==> src/rtl/vga_timing_pkg.sv <==
// Default 640x480@60 Hz raster constants and shared types for the VGA timing generator.
package vga_timing_pkg;

    localparam int H_ACTIVE = 640;
    localparam int H_FP     = 16;
    localparam int H_SYNC   = 96;
    localparam int H_BP     = 48;
    localparam int V_ACTIVE = 480;
    localparam int V_FP     = 10;
    localparam int V_SYNC   = 2;
    localparam int V_BP     = 33;

    localparam int H_TOTAL      = H_ACTIVE + H_FP + H_SYNC + H_BP;
    localparam int V_TOTAL      = V_ACTIVE + V_FP + V_SYNC + V_BP;
    // Sync windows are half-open: START is the first sync position, END the first one after.
    localparam int H_SYNC_START = H_ACTIVE + H_FP;
    localparam int H_SYNC_END   = H_SYNC_START + H_SYNC;
    localparam int V_SYNC_START = V_ACTIVE + V_FP;
    localparam int V_SYNC_END   = V_SYNC_START + V_SYNC;

    typedef logic [9:0] coord_t;

    function automatic logic in_window(coord_t v, coord_t lo, coord_t hi);
        return (v >= lo) && (v < hi);
    endfunction

endpackage

==> src/rtl/sync_delay_line.sv <==
// Clock-enabled shift register that delays sync bits to match the renderer pixel pipeline.
module sync_delay_line #(
    parameter int               WIDTH     = 2,
    parameter int               DEPTH     = 2,
    parameter logic [WIDTH-1:0] RESET_VAL = '1
) (
    input  logic             vga_clk,
    input  logic             reset_n,
    input  logic             ce,
    input  logic [WIDTH-1:0] din,
    output logic [WIDTH-1:0] dout
);

    generate
        if (DEPTH == 0) begin : g_wire
            assign dout = din;
        end else begin : g_shift
            logic [WIDTH-1:0] stages [DEPTH];

            always_ff @(posedge vga_clk or negedge reset_n) begin
                if (!reset_n) begin
                    for (int i = 0; i < DEPTH; i++) stages[i] <= RESET_VAL;
                end else if (ce) begin
                    stages[0] <= din;
                    for (int i = 1; i < DEPTH; i++) stages[i] <= stages[i-1];
                end
            end

            assign dout = stages[DEPTH-1];
        end
    endgenerate

endmodule

==> src/rtl/vga_timing_gen.sv <==
// Raster counter for the VGA output: coordinates, blanking, line/frame markers,
// and sync pulses delayed to line up with the renderers' registered colour.
module vga_timing_gen #(
    parameter int H_ACTIVE   = vga_timing_pkg::H_ACTIVE,
    parameter int H_FP       = vga_timing_pkg::H_FP,
    parameter int H_SYNC     = vga_timing_pkg::H_SYNC,
    parameter int H_BP       = vga_timing_pkg::H_BP,
    parameter int V_ACTIVE   = vga_timing_pkg::V_ACTIVE,
    parameter int V_FP       = vga_timing_pkg::V_FP,
    parameter int V_SYNC     = vga_timing_pkg::V_SYNC,
    parameter int V_BP       = vga_timing_pkg::V_BP,
    parameter int SYNC_DELAY = 2
) (
    input  logic        vga_clk,
    input  logic        reset_n,
    input  logic        pix_ce,
    output logic [9:0]  DrawX,
    output logic [9:0]  DrawY,
    output logic        blank,
    output logic        hs,
    output logic        vs,
    output logic        line_start,
    output logic        frame_start,
    output logic [15:0] frame_count
);

    import vga_timing_pkg::*;

    localparam coord_t LINE_LEN    = coord_t'(H_ACTIVE + H_FP + H_SYNC + H_BP);
    localparam coord_t FRAME_LINES = coord_t'(V_ACTIVE + V_FP + V_SYNC + V_BP);
    localparam coord_t HS_START    = coord_t'(H_ACTIVE + H_FP);
    localparam coord_t HS_END      = coord_t'(H_ACTIVE + H_FP + H_SYNC);
    localparam coord_t VS_START    = coord_t'(V_ACTIVE + V_FP);
    localparam coord_t VS_END      = coord_t'(V_ACTIVE + V_FP + V_SYNC);

    coord_t      hc;
    coord_t      vc;
    coord_t      hc_next;
    coord_t      vc_next;
    logic        h_wrap;
    logic        v_wrap;
    logic        hsync_raw;
    logic        vsync_raw;
    logic [1:0]  sync_delayed;
    logic [15:0] frame_cnt;

    always_comb begin
        h_wrap  = (hc == LINE_LEN - 10'd1);
        v_wrap  = (vc == FRAME_LINES - 10'd1);
        hc_next = h_wrap ? '0 : hc + 10'd1;
        vc_next = vc;
        if (h_wrap) vc_next = v_wrap ? '0 : vc + 10'd1;
    end

    // Flags are registered from the next-state counters so they change on the same edge as DrawX/DrawY.
    always_ff @(posedge vga_clk or negedge reset_n) begin
        if (!reset_n) begin
            hc          <= '0;
            vc          <= '0;
            blank       <= 1'b1;
            hsync_raw   <= 1'b1;
            vsync_raw   <= 1'b1;
            line_start  <= 1'b0;
            frame_start <= 1'b0;
            frame_cnt   <= '0;
        end else if (pix_ce) begin
            hc          <= hc_next;
            vc          <= vc_next;
            blank       <= (hc_next < coord_t'(H_ACTIVE)) && (vc_next < coord_t'(V_ACTIVE));
            hsync_raw   <= !in_window(hc_next, HS_START, HS_END);
            vsync_raw   <= !in_window(vc_next, VS_START, VS_END);
            line_start  <= (hc_next == '0);
            frame_start <= (hc_next == '0) && (vc_next == '0);
            if (h_wrap && v_wrap) frame_cnt <= frame_cnt + 16'd1;
        end
    end

    sync_delay_line #(
        .WIDTH     (2),
        .DEPTH     (SYNC_DELAY),
        .RESET_VAL (2'b11)
    ) u_sync_delay (
        .vga_clk (vga_clk),
        .reset_n (reset_n),
        .ce      (pix_ce),
        .din     ({hsync_raw, vsync_raw}),
        .dout    (sync_delayed)
    );

    assign DrawX       = hc;
    assign DrawY       = vc;
    assign hs          = sync_delayed[1];
    assign vs          = sync_delayed[0];
    assign frame_count = frame_cnt;

endmodule

==> config.mk <==
export PLATFORM = asap7
export DESIGN_NAME = vga_timing_gen
export DESIGN_NICKNAME = d
export VERILOG_FILES = /design/src/rtl/vga_timing_pkg.sv /design/src/rtl/sync_delay_line.sv /design/src/rtl/vga_timing_gen.sv
export SDC_FILE = /design/constraint.sdc
export NUM_CORES = 1
export LEC_CHECK = 0
export BUFFER_PORTS_ARGS = -buffer_cell BUFx4_ASAP7_75t_R
export CAP_MARGIN = 20
export CORE_MARGIN = 1
export CORE_UTILIZATION = 25
export CORNER = BC
export DETAILED_ROUTE_END_ITERATION = 7
export GPL_TIMING_DRIVEN = 1
export PLACE_DENSITY_LB_ADDON = 0.1
export SYNTH_ARGS = -nofsm -noshare
export SYNTH_HDL_FRONTEND = slang
export SYNTH_HIERARCHICAL = 1
export SYNTH_MINIMUM_KEEP_SIZE = 0
export SYNTH_SLANG_ARGS = --single-unit
==> constraint.sdc <==
# times in ps, capacitances in fF
create_clock -name vga_clk -period 290 [get_ports vga_clk]
set_clock_uncertainty 5 [all_clocks]
set_input_delay 58 -clock vga_clk [delete_from_list [all_inputs] [get_ports vga_clk]]
set_output_delay 58 -clock vga_clk [all_outputs]
set_load 2 [all_outputs]
* After elaboration in Yosys (flattened, before gate mapping)
Index checks and enable logic that the tools add are counted.
** Word-level totals
- Bits in writable memories :: 0
- Bits in latches :: 0
- Logic and storage cells :: 34
- Memory bits (read-only) :: 0
- Memories kept :: 0
- Register bits :: 45
** Cells by class
- Bitwise gates (word level) :: 0
- Multiplexer cells :: 3
- Shifts and indexed selects :: 0
- $mul :: 0
- Reduce and logical (&&, ||, !) cells :: 10
- $lt $le $gt $ge :: 6
- Equality and inequality tests :: 2
- $add $sub $neg :: 3
- Div/mod/pow operators :: 0
** Operators by type and width (count)
- $mux W10 :: 3
- $add A10 B1 Y10 const B :: 2
- $eq A10 B10 Y1 const B :: 2
- $logic_not A10 Y1 :: 2
- $lt A10 B10 Y1 const B :: 2
- $lt A10 B9 Y1 const B :: 2
- $add A16 B1 Y16 const B :: 1
- $ge A10 B10 Y1 const B :: 1
- $ge A10 B9 Y1 const B :: 1
- $logic_and A1 B1 Y1 :: 5
- $logic_not A1 Y1 :: 2
- $reduce_and A2 Y1 :: 1

* Depth between registers and ports, before layout
- Word-level depth :: 6
- Gate-level depth with buffers :: 8
- Depth with buffers taken out :: 6

* By module
Netlist, hierarchy kept.
** By module, submodules not included
- vga_timing_gen :: area an instance 35.925 µm², cells an instance 250, times used 1
- sync_delay_line :: area an instance 2.697 µm², cells an instance 18, times used 1

* Worst setup path after synthesis
OpenSTA, ideal clock, no wires.
- Path type :: register to register
- From :: register hc[4], in the netlist DrawX[4]
- To :: register frame_start
- Data required time :: 269.6 ps
- Arrival time :: 232.4 ps
- Path buffers :: 2
- Setup slack :: 37.2 ps
- Stages on the path, launching flop included :: 9
- Setup time :: 15.4 ps
- Cell sequence :: DFFASRHQNx1 OR5x1 BUFx6f OR3x2 BUFx6f OR3x2 OA21x2 OR5x1 OAI22x1
** Between the ends
- Word-level cells in the longest chain between the ends :: 4
- Elaborated cells on any way between the ends :: 7
- Classes of those cells :: add/sub (1); eq/ne (1); mux (2); reduce/logical (3)
** RTL lines
- from (decl) :: RTL line vga_timing_gen.sv:36 : coord_t hc;
- from (signal assigned) :: RTL line vga_timing_gen.sv:67 : hc <= hc_next;
- $add A10 B1 Y10 or $eq A10 B10 Y1 (tied branches) :: RTL line vga_timing_gen.sv:50, vga_timing_gen.sv:48
- $mux W10 (on tied branches) :: RTL line vga_timing_gen.sv:50, vga_timing_gen.sv:52
- $logic_not A10 Y1 :: RTL line vga_timing_gen.sv:73 : frame_start <= (hc_next == '0) && (vc_next == '0);
- $logic_and A1 B1 Y1 * :: RTL line vga_timing_gen.sv:73
- to (signal assigned) :: RTL line vga_timing_gen.sv:73
- to (decl) :: RTL line vga_timing_gen.sv:23 : output logic frame_start,
Every way passes the cells marked *; elsewhere a longest branch is shown, timed or not.
A chain may end at the register's enable or synchronous reset.

* Worst setup path in the final report
- From :: register hc[4], in the netlist DrawX[4]
- To :: register frame_cnt[11], in the netlist frame_count[11]
** Between the ends
- Word-level cells in the longest chain between the ends :: 3
** RTL lines
- $eq A10 B10 Y1 :: RTL line vga_timing_gen.sv:48 : h_wrap = (hc == LINE_LEN - 10'd1);
- $logic_and A1 B1 Y1 :: RTL line vga_timing_gen.sv:74 : if (h_wrap && v_wrap) frame_cnt <= frame_cnt + 16'd1;
- $reduce_and A2 Y1 (no source line)
- to (signal assigned) :: RTL line vga_timing_gen.sv:74
- to (decl) :: RTL line vga_timing_gen.sv:45 : logic [15:0] frame_cnt;
No other way between the ends.

==> metrics <==
result of the run=complete, no violations; cells along the critical path=OR5x1 > BUFx3 > OR2x2 > OR5x1 > OR3x1 > XNOR2x2; gate family responsible for the most delay along the worst path=simple AND/OR/NAND/NOR gates; setup TNS=0 ps; site row count=45; Nets=359; summed area of non-filler cells in the final layout=47.90 um^2; GPL Wtd Cong=0.5237; ANT cells=0; Final Cycle Share=88.88%; count of distinct cell types in the synthesized netlist=34; starting density of the core=25.71%; wire length of the first global-routing pass=1.295 mm; Flop pwr share=39.7%; Routed M4 length=35 um; DIE AREA=208.2 um^2; kind of critical path=flip-flop to flip-flop; Crit path buffers/inverters=1; Clock Pin Slew Worst Setup and Hold Paths=19 ps; Tightest Hold Check Type=input port to asynchronous set/reset pin; final critical-path required period=257.8 ps; P&R area growth vs syn=24.01%; CP Capture Type=flip-flop; clock latency on the worst-skew pair=44 ps; maximum count of clock buffers along a single path=2; Static Leak=0.02606 uW; largest net degree at the start of global routing=46; number of global-route vias before repair=2508; instance area after placement=46.85 um^2; Cell Pwr Density=14480 mW/mm^2; Clk pwr share=24.5%; average footprint of a synthesized cell=0.1441 um^2; number of remaining DRC errors=0; Resize count post-CTS=0; Final setup violation count=0; cell repeated most along the worst path=OR5x1_ASAP7_75t_R; input/output buffers=43; fraction of layout instances using a drive strength above 1=34.45%; cell with the largest stage delay on the worst path=DFFASRHQNx1_ASAP7_75t_R; number of I/O pins=44; Vert. Die Dim=14.43 um; Num CTS Buffers=5; library cell used as clock root buffer=BUFx4_ASAP7_75t_R; via count=2592; number of H-tree levels=2; Sinks on Clock Net=45; Post-Route WL=816 um; post-synthesis sequential element count=45; switching power total=230.9 uW; M3 Routed Length=415 um; Post-Synthesis Cell Area=38.62 um^2; DRT M2 WL=338 um; highest ir drop seen on vdd=4.692 mV; mean number of vias per cell=5.799; maximum achievable frequency=3880 MHz; clock tree from TritonCTS=built; First DRT Iteration DRCs=46; internal power of the cells=462.7 uW; measured slew at the worst slew-check pin=95.92 ps; cell count after synthesis=268; number of iterations in the first detailed-routing pass=2; count of final max-slew check failures=0; switching part of the total power=33.29%; max-cap viol count=0; placeable core region=150.2 um^2; startpoint class of the critical path=flip-flop; RSZ-0062 raised after global routing=false; Logic pwr share=35.8%; Rel. slew slack=70.03%; worst-path maximum fanout=8; placed wire-length estimate=611.5 um; worst hold slack=21.41 ps; WP data arrival=284 ps; number of antenna-violating nets in the routed design=0; hold-fix buffer count after cts=0; sequential fraction of the synthesis area=44.17%; global router's overall resource usage=4.957%; Synth Flop Type=DFFASRHQNx1_ASAP7_75t_R; largest stage delay on the critical path=53 ps; number of hold-slack violations in the final timing report=0; data required time at the worst endpoint=316 ps; Avg WL per Cell=1.826 um; total global routing overflow=0; Setup Buffers After CTS=0; async set-or-reset flop fraction in the synthesized netlist=100.0%; Die Width=14.43 um; Warnings, synthesis=33
==> per-stage QoR <==
step / power (uW) / utilization [%] / std cells / setup slack (ps)
4_1_cts: 703.8 / 31.88 / 447 / 31.97
5_1_grt: 722.4 / 31.88 / 447 / 25.70
3_5_place_dp: 531.9 / 31.18 / 439 / 33.89
3_3_place_gp: 533.0 / 31.18 / 439 / 36.14
6_report: 693.6 / 31.88 / 447 / 32.24
2_1_floorplan: 452.3 / - / 311 / 37.21
==> placed cells by master, fill, tap and decap left out, drive strengths merged, types with 10 or more instances in the layout <==
| cell type | netlist | layout |
|---|---|---|
| INV | 47 | 47 |
| AND2 | 10 | 10 |
| OAI21 | 10 | 10 |
| OA21 | 13 | 13 |
| BUF | 14 | 60 |
| NOR2 | 10 | 10 |
| OR4 | 16 | 16 |
| OR3 | 16 | 16 |
| DFFASRHQN | 45 | 45 |
| TIEHI | 2 | 45 |
| XNOR2 | 26 | 26 |
| AO21 | 15 | 15 |
==> area by class of cell <==
| class | instances | area, um^2 |
|---|---|---|
| clock buffers | 8 | 1.050 |
| flip-flops and latches | 45 | 17.06 |
| fillers | 748 | 102.4 |
| multi-input cells | 160 | 17.95 |
| inverters | 47 | 2.070 |
| repair buffers | 52 | 5.176 |
| tie cells | 45 | 1.968 |
| well taps | 90 | 2.624 |
==> state kept, by name, summed over array words and instances, names as in the netlist <==
register / count
vsync_raw: 1
frame_start: 1
u_sync_delay/dout: 2
blank: 1
DrawX: 10
frame_count: 16
hsync_raw: 1
DrawY: 10
line_start: 1
u_sync_delay/g_shift.stages: 2
==> power by group through the flow <==
stage                     Sequential [uW]  Clock (uW)  Combinational (uW)
after floorplan                       276           0                 176
after global placement                281           0                 252
after detailed placement              282           0                 250
after CTS                             276         176                 252
after global routing                  279         182                 261
final                                 275         170                 248
==> cell usage after synthesis (all sizes together) (2+ instances only) <==
cell type | number | share of area (%)
BUF | 14 | 3.8
OR2 | 7 | 1.7
NAND3 | 3 | 1.2
NOR3 | 3 | 1.2
TIEHI | 2 | 0.23
NOR2 | 10 | 2.3
XNOR2 | 26 | 11
AND2 | 10 | 2.3
OR3 | 16 | 3.7
AO21 | 15 | 3.5
AND3 | 7 | 1.6
AND4 | 2 | 0.53
AO221 | 2 | 0.76
OR4 | 16 | 4.3
AOI21 | 3 | 0.91
OR5 | 5 | 1.5
INV | 47 | 5.4
DFFASRHQN | 45 | 44
OA21 | 13 | 3.4
NAND2 | 8 | 1.8
OAI21 | 10 | 3.0
==> per-layer routing <==
layer | vias to the layer above | track usage, % | part of all wire (%)
M1 | 1006 | - | -
M4 | 32 | 1.660 | 4.3
M5 | 0 | 1.768 | 3.3
M6 | 0 | 0 | 0
M3 | 85 | 10.17 | 51
M7 | - | 0 | 0
M2 | 1469 | 10.54 | 41
==> cells by family after synthesis <==
kind of cell	share of synthesized area [%]
other	0.2265
AND/OR/NAND/NOR	22.95
XOR/XNOR	10.87
buffers and inverters	9.136
AO/OA/AOI/OAI	12.65
flip-flops	44.17
==> path summary, 6_finish.rpt <==
path	startpoint	slack, ps	cells past startpoint	end
max in group asynchronous	reset_n	209	1	vsync_raw
setup reg to reg	DrawX[4]	32	6	frame_count[11]
hold reg to reg	frame_start	35	1	frame_start
setup / recovery	DrawX[4]	32	6	frame_count[11]
hold / removal	reset_n	21	1	frame_count[3]
min in group vga_clk	frame_start	35	1	frame_start
Note: power is estimated with default switching activity, not from simulation.
